===== src/rtl/falafel_pkg.sv =====
// Shared types for the falafel memory subsystem: arbiter state encoding and
// the request bundle that each requester presents to the shared port.
package falafel_pkg;

    localparam int DATA_W = 32;

    typedef enum logic [1:0] {
        ARB_IDLE,
        ARB_ISSUE,
        ARB_WAIT_RSP
    } arb_state_e;

    typedef struct packed {
        logic              is_write;
        logic [DATA_W-1:0] addr;
        logic [DATA_W-1:0] data;
    } mem_req_t;

    // Index width that stays legal when there is only one requester.
    function automatic int idx_width(input int n);
        return (n > 1) ? $clog2(n) : 1;
    endfunction

endpackage


===== src/rtl/falafel_rr_picker.sv =====
// Combinational round-robin picker: returns the first set bit of req,
// searching upward from ptr with wrap-around.
module falafel_rr_picker
    import falafel_pkg::*;
#(
    parameter  int N_REQ = 2,
    localparam int IDX_W = idx_width(N_REQ)
) (
    input  logic [N_REQ-1:0] req,
    input  logic [IDX_W-1:0] ptr,
    output logic [IDX_W-1:0] idx,
    output logic             any
);

    // NOTE: every output gets a default before the loop so no latch is inferred.
    always_comb begin : pick
        logic [IDX_W-1:0] cand;
        idx  = '0;
        any  = 1'b0;
        cand = '0;
        for (int i = 0; i < N_REQ; i++) begin
            cand = IDX_W'((int'(ptr) + i) % N_REQ);
            if (!any && req[cand]) begin
                any = 1'b1;
                idx = cand;
            end
        end
    end

endmodule


===== src/rtl/falafel_mem_arbiter.sv =====
// Round-robin arbiter sharing the single falafel memory port between N_REQ
// requesters; one transaction in flight, response routed to the granted one.
module falafel_mem_arbiter
    import falafel_pkg::*;
#(
    parameter  int N_REQ     = 2,
    parameter  int WRITE_RSP = 1,
    parameter  int CNT_W     = 32,
    localparam int IDX_W     = idx_width(N_REQ)
) (
    input  logic                         clk_i,
    input  logic                         rst_i,
    input  logic [N_REQ-1:0]             req_val_i,
    output logic [N_REQ-1:0]             req_rdy_o,
    input  logic [N_REQ-1:0]             req_is_write_i,
    input  logic [N_REQ-1:0][DATA_W-1:0] req_addr_i,
    input  logic [N_REQ-1:0][DATA_W-1:0] req_data_i,
    output logic [N_REQ-1:0]             rsp_val_o,
    input  logic [N_REQ-1:0]             rsp_rdy_i,
    output logic [DATA_W-1:0]            rsp_data_o,
    output logic                         mem_req_val_o,
    input  logic                         mem_req_rdy_i,
    output logic                         mem_req_is_write_o,
    output logic [DATA_W-1:0]            mem_req_addr_o,
    output logic [DATA_W-1:0]            mem_req_data_o,
    input  logic                         mem_rsp_val_i,
    output logic                         mem_rsp_rdy_o,
    input  logic [DATA_W-1:0]            mem_rsp_data_i,
    output logic                         busy_o,
    output logic [IDX_W-1:0]             grant_o,
    output logic [CNT_W-1:0]             txn_cnt_o
);

    arb_state_e              state;
    logic [IDX_W-1:0]        rr_ptr;
    logic [IDX_W-1:0]        grant_q;
    logic [CNT_W-1:0]        txn_cnt;
    logic [IDX_W-1:0]        pick_idx;
    logic                    pick_any;
    mem_req_t [N_REQ-1:0]    reqs;
    mem_req_t                sel;
    logic                    req_hs;
    logic                    rsp_hs;
    logic                    write_done;
    logic                    complete;

    always_comb begin
        for (int i = 0; i < N_REQ; i++) begin
            reqs[i] = '{is_write: req_is_write_i[i], addr: req_addr_i[i], data: req_data_i[i]};
        end
    end

    assign sel        = reqs[grant_q];
    assign req_hs     = (state == ARB_ISSUE) && req_val_i[grant_q] && mem_req_rdy_i;
    assign rsp_hs     = (state == ARB_WAIT_RSP) && mem_rsp_val_i && rsp_rdy_i[grant_q];
    // Posted writes finish at the request handshake and never wait for memory.
    assign write_done = req_hs && sel.is_write && (WRITE_RSP == 0);
    assign complete   = write_done || rsp_hs;

    falafel_rr_picker #(.N_REQ(N_REQ)) u_picker (
        .req (req_val_i),
        .ptr (rr_ptr),
        .idx (pick_idx),
        .any (pick_any)
    );

    // NOTE: sequential state uses non-blocking assignments only.
    always_ff @(posedge clk_i or posedge rst_i) begin
        if (rst_i) begin
            state   <= ARB_IDLE;
            rr_ptr  <= '0;
            grant_q <= '0;
            txn_cnt <= '0;
        end else begin
            if (complete) begin
                rr_ptr  <= (grant_q == IDX_W'(N_REQ - 1)) ? '0 : grant_q + 1'b1;
                txn_cnt <= txn_cnt + 1'b1;
            end
            case (state)
                ARB_IDLE: begin
                    if (pick_any) begin
                        grant_q <= pick_idx;
                        state   <= ARB_ISSUE;
                    end
                end
                ARB_ISSUE: begin
                    // A dropped request is an abort: no completion, pointer kept.
                    if (!req_val_i[grant_q]) begin
                        state <= ARB_IDLE;
                    end else if (mem_req_rdy_i) begin
                        state <= write_done ? ARB_IDLE : ARB_WAIT_RSP;
                    end
                end
                ARB_WAIT_RSP: begin
                    if (rsp_hs) begin
                        state <= ARB_IDLE;
                    end
                end
                default: state <= ARB_IDLE;
            endcase
        end
    end

    always_comb begin
        req_rdy_o          = '0;
        rsp_val_o          = '0;
        rsp_data_o         = '0;
        mem_req_val_o      = 1'b0;
        mem_req_is_write_o = 1'b0;
        mem_req_addr_o     = '0;
        mem_req_data_o     = '0;
        mem_rsp_rdy_o      = 1'b0;
        case (state)
            ARB_ISSUE: begin
                mem_req_val_o      = req_val_i[grant_q];
                req_rdy_o[grant_q] = mem_req_rdy_i;
                mem_req_is_write_o = sel.is_write;
                mem_req_addr_o     = sel.addr;
                mem_req_data_o     = sel.data;
            end
            ARB_WAIT_RSP: begin
                rsp_val_o[grant_q] = mem_rsp_val_i;
                mem_rsp_rdy_o      = rsp_rdy_i[grant_q];
                rsp_data_o         = mem_rsp_data_i;
            end
            default: ;
        endcase
    end

    assign busy_o    = (state != ARB_IDLE);
    assign grant_o   = grant_q;
    assign txn_cnt_o = txn_cnt;

endmodule


===== config.mk =====
export PLATFORM = asap7
export DESIGN_NAME = falafel_mem_arbiter
export DESIGN_NICKNAME = d
export VERILOG_FILES = /design/src/rtl/falafel_pkg.sv /design/src/rtl/falafel_rr_picker.sv /design/src/rtl/falafel_mem_arbiter.sv
export SDC_FILE = /design/constraint.sdc
export NUM_CORES = 1
export LEC_CHECK = 0
export BUFFER_PORTS_ARGS = -buffer_cell BUFx4_ASAP7_75t_R
export CAP_MARGIN = 20
export CORE_AREA = 0.5 0.5 11.5 11.7
export CORNER = TC
export CTS_CLUSTER_DIAMETER = 50
export DETAILED_ROUTE_END_ITERATION = 10
export DIE_AREA = 0 0 12 12.2
export HOLD_SLACK_MARGIN = 3.0
export PLACE_DENSITY = 0.82
export SETUP_SLACK_MARGIN = 40.0
export SLEW_MARGIN = 20
export SYNTH_ARGS = -nofsm -noshare
export SYNTH_HDL_FRONTEND = slang
export SYNTH_HIERARCHICAL = 1
export SYNTH_MINIMUM_KEEP_SIZE = 0
export SYNTH_SLANG_ARGS = --single-unit

===== constraint.sdc =====
# times in ps, capacitances in fF
create_clock -name clk_i -period 350 [get_ports clk_i]
set_input_delay 105 -clock clk_i [delete_from_list [all_inputs] [get_ports clk_i]]
set_output_delay 105 -clock clk_i [all_outputs]
set_load 1 [all_outputs]

---- Word-level counts from Yosys, hierarchy flattened ----
Cells that the tools add are included.
Widths: inputs -> output; s select.
word-level totals
  bits in registers ....................... 36
  bits of input ports ..................... 170
operators by class
  $add $sub $neg .......................... 3
  $lt $le $gt $ge ......................... 4
  equal/unequal tests ..................... 5
  muxes and demuxes ....................... 30
  bitwise operators ....................... 2
  reduce and logical (&&, ||, !) cells .... 9
operator list
  operator               count
  $mux 65                2
  $mux 32                3
  $add 32x1->32 const B  1
  $mux 1                 17
  $mux 2                 6
  $lt 1x2->1 const B     3
  $pmux 2 s3             1
  $and 2x2->2            2
  $logic_and 1x1->1      4
  $ne 2x2->1 const B     2
  $ne 3x3->1 const B     1
  $reduce_and 3->1       1
  $add 1x1->1 const B    2
  $eq 2x1->1 const B     1
  $eq 2x2->1 const B     1
  $logic_not 2->1        1
  $reduce_and 2->1       1
  $reduce_bool 2->1      1
  $demux 1 s1            1
  $ge 1x1->1 const B     1
  $logic_not 1->1        1

---- Logic depth before layout (Yosys ltp) ----
Gate-level depths: netlist of run 1.
  word-level depth ........................ 8
  gate-level depth with buffers ........... 7
  depth with buffers taken out ............ 5

---- Cells and area by module ----
Netlist of run 1, hierarchy kept.
by module, submodules not included
  module               instances  cells an instance  area an instance (um2)  seq. area each (um2)
  falafel_mem_arbiter  1          439                49.907                  13.647
  falafel_rr_picker    1          3                  0.262                   0.000

---- Worst setup path after synthesis of run 1 ----
No wires, ideal clock.
  path type ............................... register to output
  start point ............................. register grant_q (netlist: grant_o)
  end point ............................... output mem_req_data_o[25]
  arrival ................................. 220.6 ps
  slack ................................... 24.4 ps
  stages on the path, launching flop included .. 7
  buffers on the path ..................... 3
  path through ............................ DFFASRHQNx1 -> BUFx2 -> INVx1 -> BUFx2 -> BUFx2 -> AO21x1 -> AND2x2
on the way
  longest elaborated chain between the ends .. 3
ends and longest elaborated chain
  what                                        RTL line                    source
  start: declaration                          falafel_mem_arbiter.sv:36   logic [IDX_W-1:0] grant_q;
  start signal: assignment                    falafel_mem_arbiter.sv:82   grant_q <= pick_idx;
  $mux 65 (not written as such) (2 in a row)  falafel_mem_arbiter.sv:53   assign sel = reqs[grant_q];
  $mux 32                                     falafel_mem_arbiter.sv:113  case (state)
  end: declaration                            falafel_mem_arbiter.sv:25   output logic [DATA_W-1:0] mem_req_data_o,
Every way passes these cells. The select of a mux whose other input is x is not followed.

---- Worst setup path in the final report of run 1 ----
  start point ............................. register grant_q (netlist: grant_o)
  end point ............................... output mem_req_data_o[22]
The elaborated chain is that of the path after synthesis.

==> impl_metrics.py, run 1 <==
metrics = {
    "die": {
        "die_h_um": 12.2,
        "design.portCount": 307,
        "die-area_um2": 146,
        "fp.coreArea_um2": 121,
        "rows": 41,
        "die_x_um": 12,
        "start_util_pct": 41.5,
    },
    "route": {
        "wl_mm": 1.94,
        "vias_per_cell": 6.45,
        "dr_wl_m4_um": 301,
        "drt_first_pass_iters": 4,
        "dr_total_vias": 5796,
        "drtAntennaViolNets": 0,
        "wl_m3_um": 893,
        "drcViolationCount": 0,
        "avgRoutedWirePerCell_um": 2.16,
        "m2Wirelength_um": 611,
        "first_iter_violations": 106,
    },
    "cells_and_area": {
        "fillerInstances": 541,
        "n_antenna_cell": 0,
        "drive_gt1_share_pct": 67.2,
        "final_cells": 898,
        "nets": 985,
        "design_area_um2": 95.4,
        "area_growth_pct": 90.1,
        "utilization_pct": 79.0,
    },
    "setup_path": {
        "critPathCaptureType": "output port",
        "worstPathCellList": "BUFx6f, BUFx6f, AND2x2, AO21x1, AND2x2, BUFx4",
        "rrSetupSlack_ps": 12,
        "crit_path_top_delay_cell": "DFFASRHQNx1",
        "required_ps": 245,
        "path_max_fanout": 9,
        "cp.arrival_ps": 273,
        "critical_path.max_stage_delay_ps": 67,
        "start_kind": "register",
        "path_class": "reg2out",
    },
    "global_route": {
        "grt_pass1_vias": 5360,
        "grt_use_total_pct": 15.1,
        "grt_overflow": 0,
        "grt_pass1_wl_mm": 2.86,
        "grt_max_degree": 37,
    },
    "outcome": {
        "violations": "negative setup slack",
        "outcome": "finished with violations",
    },
    "timing": {
        "period_needed_ps": 378,
        "setup_ws_ps": -28.1,
        "tightest_slew_ps": 117,
        "finalSetupViolations": 67,
        "final_max_slew_viol_count": 0,
        "slew_headroom_pct": 63.6,
        "fin_crit_sh_pct": 108,
        "fin_skew_ps": 3.35,
        "maxClockFrequency_ghz": 2.64,
        "finalHoldViolCount": 0,
        "grt_setup_unrepaired": "true",
    },
    "synthesis": {
        "syn_area_um2": 50.2,
        "yosysWarnings": 33,
        "synth_area_per_cell_um2": 0.114,
        "synth.distinct_cells": 23,
        "syn_inst": 442,
        "ys_seq_elements": 36,
        "yosysSeqAreaShare_pct": 27.2,
    },
    "job": {
        "drv_cap": 0,
    },
    "power": {
        "clkPwrFrac_pct": 8.5,
        "cell_internal_pwr_mw": 0.765,
        "p_sw_share_pct": 34.8,
        "p_comb_share_pct": 82.4,
        "power_frac_seq_pct": 9.1,
        "p_sw_mw": 0.409,
        "power_mw": 1.17,
        "vdd_drop_max_mv": 9.04,
        "cellLeakagePower_nw": 110,
        "power.density_nw_per_um2": 12300,
    },
    "placed_design": {
        "io_buffers": 306,
        "pre_cts_slack_ps": 2.71,
        "placed_area_um2": 84.5,
        "dp_hpwl_mm": 1.38,
        "place.gp.congestion": 0.557,
        "dp_cells": 849,
    },
    "clock_tree": {
        "cts_root_buf": "BUFx4",
        "htreeDepth": 2,
        "postCtsHoldBufs": 0,
        "clk_pin_slew_ps": 22,
        "cts_buffer_depth": 2,
        "clkLatencyLatePin_ps": 55,
        "tritoncts": "done",
        "cts_buffers": 5,
        "cts.sink_count": 36,
    },
    "min_path": {
        "hp-class": "reg2reg",
    },
}
==> cells by family after synthesis <==
group,Yosys count,synth area share [%]
compound gates,73,13.0
flops,36,27.2
simple gates,227,40.8
buf+inv,74,8.72
other cells,1,0.0872
xor+xnor,31,10.2
==> critical path: cells and delay by family (launching register included) <==
kind / cells / cell delay, ps
simple gates: 2 / 41
buf+inv: 3 / 85
compound gates: 1 / 22
flops: 1 / 67
==> power groups by stage <==
| stage | registers (mW) | clock network (mW) | logic [mW] |
|---|---|---|---|
| 2_1_floorplan | 0.108 | 0 | 0.460 |
| 3_3_place_gp | 0.109 | 0 | 0.729 |
| 3_5_place_dp | 0.110 | 0 | 0.734 |
| 4_1_cts | 0.107 | 0.0994 | 0.903 |
| 5_1_grt | 0.108 | 0.102 | 1.00 |
| 6_report | 0.107 | 0.0995 | 0.968 |
==> cells in the final DEF (no fill, tap or decap), drive strengths merged <==
master     instances
OR5                7
TIEHI             36
BUF              372
OR2                5
AND2             135
AOI21              1
NOR2               6
XNOR2             31
OAI21              1
OR4               21
AND3              35
OR3               14
AO21              67
NAND2              3
OA21               3
DFFASRHQN         36
NOR3               1
AO32               1
INV               41
==> Yosys cell counts <==
library cell	count	share of area, %
OR5x1	7	1.6
OR3x1	14	2.4
AND2x2	135	24
OR2x4	1	0.23
NOR3x1	1	0.32
OA21x2	3	0.61
BUFx2	29	4.2
DFFASRHQNx1	36	27
AO32x1	1	0.23
AND3x1	35	6.1
NAND2x1	3	0.52
BUFx6f	2	0.58
OAI21x1	1	0.23
XNOR2x1	10	3.5
INVx1	41	3.6
TIEHIx1	1	0.087
OR2x2	4	0.70
OR4x1	21	4.3
BUFx3	2	0.35
AO21x1	67	12
AOI21x1	1	0.23
XNOR2x2	21	6.7
NOR2x1	6	1.0
==> registers in the layout (all words and copies together), names as in the netlist <==
name	flops
grant_o	1
rr_ptr	1
txn_cnt_o	32
state	2
==> final cells by class <==
class,instances,area (µm²),area share [%]
Clock buffer,8,1.09,1.15
Inverter,41,1.95,2.05
Multi-Input combinational cell,331,33.8,35.4
Sequential cell,36,13.6,14.3
Tap cell,82,2.39,2.51
Tie cell,36,1.57,1.65
Timing Repair Buffer,364,40.9,42.9
==> worst paths after layout <==
path / startpoint / end / cells after the start
setup / recovery: grant_o$_DFFE_PP0P_ / mem_req_data_o[22] / 6
hold / removal: rr_ptr$_DFFE_PP0P_ / rr_ptr$_DFFE_PP0P_ / 2
setup reg to reg: grant_o$_DFFE_PP0P_ / txn_cnt_o[30]$_DFFE_PP0P_ / 9
hold reg to reg: rr_ptr$_DFFE_PP0P_ / rr_ptr$_DFFE_PP0P_ / 2
max in group asynchronous: rst_i / txn_cnt_o[22]$_DFFE_PP0P_ / 3
min in group asynchronous: rst_i / txn_cnt_o[26]$_DFFE_PP0P_ / 3
==> metal layers <==
metal	track usage (%)	vias up	share of wire (%)
M3	29.2	563	46
M5	5.02	0	7.0
M4	6.43	181	15
M1	-	2132	-
M6	0	0	0
M7	0	-	0
M2	33.6	2920	31
==> per-stage QoR <==
stage | setup TNS [ps] | hold WS (ps)
floorplan | 0 | 69.0
global placement | 0 | 71.6
detailed placement | 0 | 71.1
CTS | -1253 | 71.7
global route | -1668 | 73.3
finish | -1301 | 72.1
==> timing repair <==
action	in CTS	in global routing
gates resized for setup	133	49
endpoints found under the setup margin	129	129
pin swaps	40	33
setup buffers	19	6
cloned	14	2
No activity file was read; power rests on OpenSTA's default activity.
==> run 2, diff against run 1 <==
Settings changed: CORE_AREA 0.5 0.5 11.5 11.7 to 1 1 12 12.2, CTS_CLUSTER_SIZE set to 20, DIE_AREA 0 0 12 12.2 to 0 0 13 13.2, PLACE_DENSITY 0.82 to 0.88.
==> impl_metrics.py, run 2 (synthesis results as in run 1) <==
metrics = {
    "clock_tree": {
        "htreeDepth": 2,
        "clkLatencyLatePin_ps": 56,
        "cts_root_buf": "BUFx4",
        "postCtsHoldBufs": 0,
        "tritoncts": "done",
        "cts.sink_count": 36,
        "cts_buffer_depth": 2,
        "clk_pin_slew_ps": 23,
        "cts_buffers": 5,
    },
    "cells_and_area": {
        "layout_common_cells": "BUFx4 (232), AND2x2 (114), AO21x1 (67), BUFx6f (59), BUFx4f (40)",
        "nets": 984,
        "drive_gt1_share_pct": 66.9,
        "area_growth_pct": 92.8,
        "design_area_um2": 96.7,
        "largest_reg_flops": 32,
        "layout_commonest_cell": "BUFx4",
        "n_antenna_cell": 0,
        "fillerInstances": 535,
        "utilization_pct": 79.7,
        "final_cells": 897,
    },
    "outcome": {
        "outcome": "finished with violations",
        "violations": "negative setup slack",
    },
    "placed_design": {
        "pre_cts_slack_ps": -5.15,
        "placed_area_um2": 84.3,
        "dp_cells": 847,
        "io_buffers": 306,
        "dp_hpwl_mm": 1.62,
        "place.gp.congestion": 0.569,
    },
    "timing": {
        "final_max_slew_viol_count": 0,
        "setup_ws_ps": -26.1,
        "holdWs_ps": 70.2,
        "tightest_slew_ps": 113,
        "fin_crit_sh_pct": 107,
        "finalSetupViolations": 102,
        "slew_headroom_pct": 64.7,
        "grt_setup_unrepaired": "true",
        "finalHoldViolCount": 0,
        "fin_tns_setup_ps": -1345,
        "fin_skew_ps": 3.97,
        "period_needed_ps": 376,
        "maxClockFrequency_ghz": 2.66,
    },
    "job": {
        "drv_cap": 0,
    },
    "die": {
        "start_util_pct": 41.3,
        "die_h_um": 13.2,
        "design.portCount": 307,
        "rows": 41,
        "fp.coreArea_um2": 121,
        "die-area_um2": 172,
        "die_x_um": 13,
    },
    "route": {
        "avgRoutedWirePerCell_um": 2.40,
        "drt_first_pass_iters": 3,
        "wl_mm": 2.15,
        "dr_total_vias": 5845,
        "drtAntennaViolNets": 0,
        "drcViolationCount": 0,
        "vias_per_cell": 6.52,
        "first_iter_violations": 83,
    },
    "setup_path": {
        "path_max_fanout": 6,
        "required_ps": 245,
        "path_class": "reg2out",
        "cp.arrival_ps": 271,
        "worstPathCellList": "BUFx3, BUFx6f, BUFx12f, AND2x4, AO21x1, AND2x2, BUFx6f",
        "start_kind": "register",
        "timing.critical_path.buf_inv": 4,
        "critPathCaptureType": "output port",
        "crit_path_top_delay_cell": "DFFASRHQNx1",
        "crit_path_frequent_cell": "BUFx6f",
        "critical_path.max_stage_delay_ps": 63,
        "crit_family": "buffers and inverters",
    },
    "global_route": {
        "grt_pass1_vias": 5381,
        "grt_overflow": 0,
        "grt_use_total_pct": 13.9,
        "grt_pass1_wl_mm": 2.99,
        "grt_max_degree": 39,
    },
    "power": {
        "vdd_drop_max_mv": 9.61,
        "cellLeakagePower_nw": 113,
        "power_mw": 1.22,
        "power.density_nw_per_um2": 12600,
    },
    "min_path": {
        "hp-class": "reg2reg",
    },
}
run 2: repair_timing:
action | 4_1_cts | 5_1_grt
pin swaps | 37 | 36
gates cloned | 11 | 6
gates resized for setup | 163 | 89
setup endpoints to repair | 128 | 136
setup buffers | 14 | 11
run 2: final timing paths:
check                                    start  cells after the start  slack, ps                        end
max in group asynchronous                rst_i                      3        227   txn_cnt_o[1]$_DFFE_PP0P_
min                         rr_ptr$_DFFE_PP0P_                      2         70         rr_ptr$_DFFE_PP0P_
min in group asynchronous                rst_i                      3         89  txn_cnt_o[26]$_DFFE_PP0P_
min reg2reg                 rr_ptr$_DFFE_PP0P_                      2         70         rr_ptr$_DFFE_PP0P_
max                        grant_o$_DFFE_PP0P_                      7        -26              mem_req_val_o
max reg2reg                grant_o$_DFFE_PP0P_                     11         -5  txn_cnt_o[14]$_DFFE_PP0P_
run 2: area by class of cell:
cell class	instances	area (µm²)	area share [%]
Inverter	41	2.01	2.08
Clock buffer	7	0.656	0.678
Multi-Input combinational cell	332	33.8	34.9
Tap cell	82	2.39	2.47
Timing Repair inverter	1	0.146	0.151
Sequential cell	36	13.6	14.1
Clock inverter	1	0.102	0.106
Tie cell	36	1.57	1.63
Timing Repair Buffer	361	42.4	43.8
run 2: report_power, final:
group	switching [mW]	leakage [nW]	internal, mW	total [mW]
logic	0.380	107	0.656	1.04
clock network	0.0418	0.861	0.0332	0.0751
registers	0.0101	5.56	0.0966	0.107
total	0.432	113	0.786	1.22
run 2: worst min-delay path: cells and delay by family (launching register included):
kind	cells	cell delay, ps
AOI/OAI and AO/OA	1	15
DFF	1	61
and+or+nand+nor	1	11
run 2: metal layers:
layer | global-route usage (%) | vias up | wire length [µm]
M5 | 6.39 | 0 | 177
M1 | - | 2136 | -
M7 | 0 | - | 0
M6 | 0 | 0 | 0
M3 | 26.2 | 597 | 969
M2 | 29.2 | 2920 | 623
M4 | 7.10 | 192 | 382
==> run 3, diff against run 2 <==
Settings changed: SETUP_SLACK_MARGIN 40.0 to unset.
==> impl_metrics.py, run 3 (synthesis results as in run 1) <==
metrics = {
    "timing": {
        "fin_skew_ps": 3.51,
        "grt_setup_unrepaired": "true",
        "fin_crit_sh_pct": 108,
        "maxClockFrequency_ghz": 2.64,
        "finalSetupViolations": 69,
        "period_needed_ps": 379,
        "final_max_slew_viol_count": 0,
        "finalHoldViolCount": 0,
        "setup_ws_ps": -28.5,
        "tightest_slew_ps": 117,
        "slew_headroom_pct": 63.3,
    },
    "power": {
        "clkPwrFrac_pct": 7.2,
        "p_comb_share_pct": 83.3,
        "cellLeakagePower_nw": 104,
        "power.density_nw_per_um2": 12100,
        "cell_internal_pwr_mw": 0.723,
        "power_frac_seq_pct": 9.5,
        "power_mw": 1.11,
        "vdd_drop_max_mv": 8.49,
        "p_sw_mw": 0.390,
        "p_sw_share_pct": 35.0,
    },
    "route": {
        "dr_total_vias": 5762,
        "vias_per_cell": 6.58,
        "m2Wirelength_um": 590,
        "first_iter_violations": 130,
        "wl_mm": 2.04,
        "drtAntennaViolNets": 0,
        "drcViolationCount": 0,
        "avgRoutedWirePerCell_um": 2.33,
        "dr_wl_m4_um": 370,
        "drt_first_pass_iters": 3,
        "wl_m3_um": 934,
    },
    "cells_and_area": {
        "layout_commonest_cell": "BUFx4",
        "drive_gt1_share_pct": 65.2,
        "utilization_pct": 75.8,
        "n_antenna_cell": 0,
        "design_area_um2": 92.0,
        "layout_common_cells": "BUFx4 (282), AND2x2 (111), AO21x1 (67), INVx1 (38)",
        "largest_reg_flops": 32,
        "final_cells": 876,
        "nets": 963,
        "fillerInstances": 571,
        "area_growth_pct": 83.3,
    },
    "min_path": {
        "hp-class": "reg2reg",
        "worstHoldStart": "rr_ptr$_DFFE_PP0P_",
        "holdPathEnd": "rr_ptr$_DFFE_PP0P_",
        "hold_path_depth": 2,
    },
    "setup_path": {
        "regToRegEndpoint": "txn_cnt_o[23]$_DFFE_PP0P_",
        "path_class": "reg2out",
        "reg2reg_from": "grant_o$_DFFE_PP0P_",
        "required_ps": 245,
        "rrSetupSlack_ps": 9,
        "start_kind": "register",
        "cp.arrival_ps": 274,
        "critPathCaptureType": "output port",
        "path_max_fanout": 5,
        "worstRegToRegCells": 8,
    },
    "clock_tree": {
        "cts_buffers": 5,
        "cts_root_buf": "BUFx4",
        "cts.sink_count": 36,
        "htreeDepth": 2,
        "clk_pin_slew_ps": 22,
        "clkLatencyLatePin_ps": 55,
        "tritoncts": "done",
        "cts_buffer_depth": 2,
    },
    "placed_design": {
        "placed_area_um2": 84.6,
        "io_buffers": 306,
        "dp_hpwl_mm": 1.57,
        "dp_cells": 847,
        "place.gp.congestion": 0.567,
    },
    "die": {
        "die-area_um2": 172,
        "die_h_um": 13.2,
        "die_x_um": 13,
        "start_util_pct": 41.3,
        "fp.coreArea_um2": 121,
        "rows": 41,
        "design.portCount": 307,
    },
    "job": {
        "drv_cap": 0,
    },
    "outcome": {
        "outcome": "finished with violations",
        "violations": "negative setup slack",
    },
    "global_route": {
        "grt_overflow": 0,
        "grt_use_total_pct": 13.5,
        "grt_pass1_vias": 5394,
        "grt_pass1_wl_mm": 2.97,
        "grt_max_degree": 37,
    },
}
run 3: how the worst max path moves through the flow:
| stage | from | endpoint | slack (ps) |
|---|---|---|---|
| 2_1_floorplan | grant_o$_DFFE_PP0P_ | mem_req_data_o[25] | 24 |
| 3_3_place_gp | mem_rsp_val_i | txn_cnt_o[29]$_DFFE_PP0P_ | 7 |
| 3_5_place_dp | mem_rsp_val_i | txn_cnt_o[29]$_DFFE_PP0P_ | 5 |
| 4_1_cts | grant_o$_DFFE_PP0P_ | mem_req_addr_o[10] | -24 |
| 5_1_grt | grant_o$_DFFE_PP0P_ | mem_req_data_o[21] | -36 |
| 6_report | grant_o$_DFFE_PP0P_ | mem_req_data_o[21] | -29 |
run 3: metal layers:
layer	up-vias	share of wire [%]	track usage, %
M1	2090	-	-
M2	2909	29	27.5
M3	589	46	26.9
M4	174	18	6.67
M5	0	7.1	5.12
M6	0	0	0
M7	-	0	0
run 3: cell type report:
type | count | area (µm²) | area share, %
tap | 82 | 2.39 | 2.60
clock buffer | 8 | 0.831 | 0.903
sequential | 36 | 13.6 | 14.8
multi-input combinational | 331 | 33.5 | 36.4
tie | 36 | 1.57 | 1.71
timing repair buffer | 342 | 38.1 | 41.4
inverter | 41 | 1.90 | 2.06
run 3: worst max-delay path: stages, from the launching register on:
cell and delay (ps):
DFFASRHQNx1 66, BUFx6f 28, BUFx12f 20, BUFx16f 21
AND2x4 18, AO21x1 23, AND2x2 22, BUFx6f 17
run 3: what timing repair did:
item	4_1_cts	5_1_grt
setup buffers	10	1
gates resized for setup	77	42
hold buffers	0	0
cloned	7	3
pin swaps	17	8
setup endpoints to repair	103	106
run 3: metrics by stage:
| step | setup WS, ps | setup TNS, ps | hold slack [ps] |
|---|---|---|---|
| after floorplan | 24.4 | 0 | 69.0 |
| after global placement | 6.61 | 0 | 71.8 |
| after detailed placement | 5.08 | 0 | 72.0 |
| after CTS | -23.8 | -1399 | 71.7 |
| after global routing | -36.3 | -2086 | 73.8 |
| final | -28.5 | -1498 | 72.9 |
run 3: power groups by stage:
stage	registers [mW]	clock network, mW	logic (mW)
3_3_place_gp	0.111	0	0.735
4_1_cts	0.106	0.0800	0.893
2_1_floorplan	0.108	0	0.458
5_1_grt	0.107	0.0844	0.959
6_report	0.106	0.0799	0.927
3_5_place_dp	0.111	0	0.744
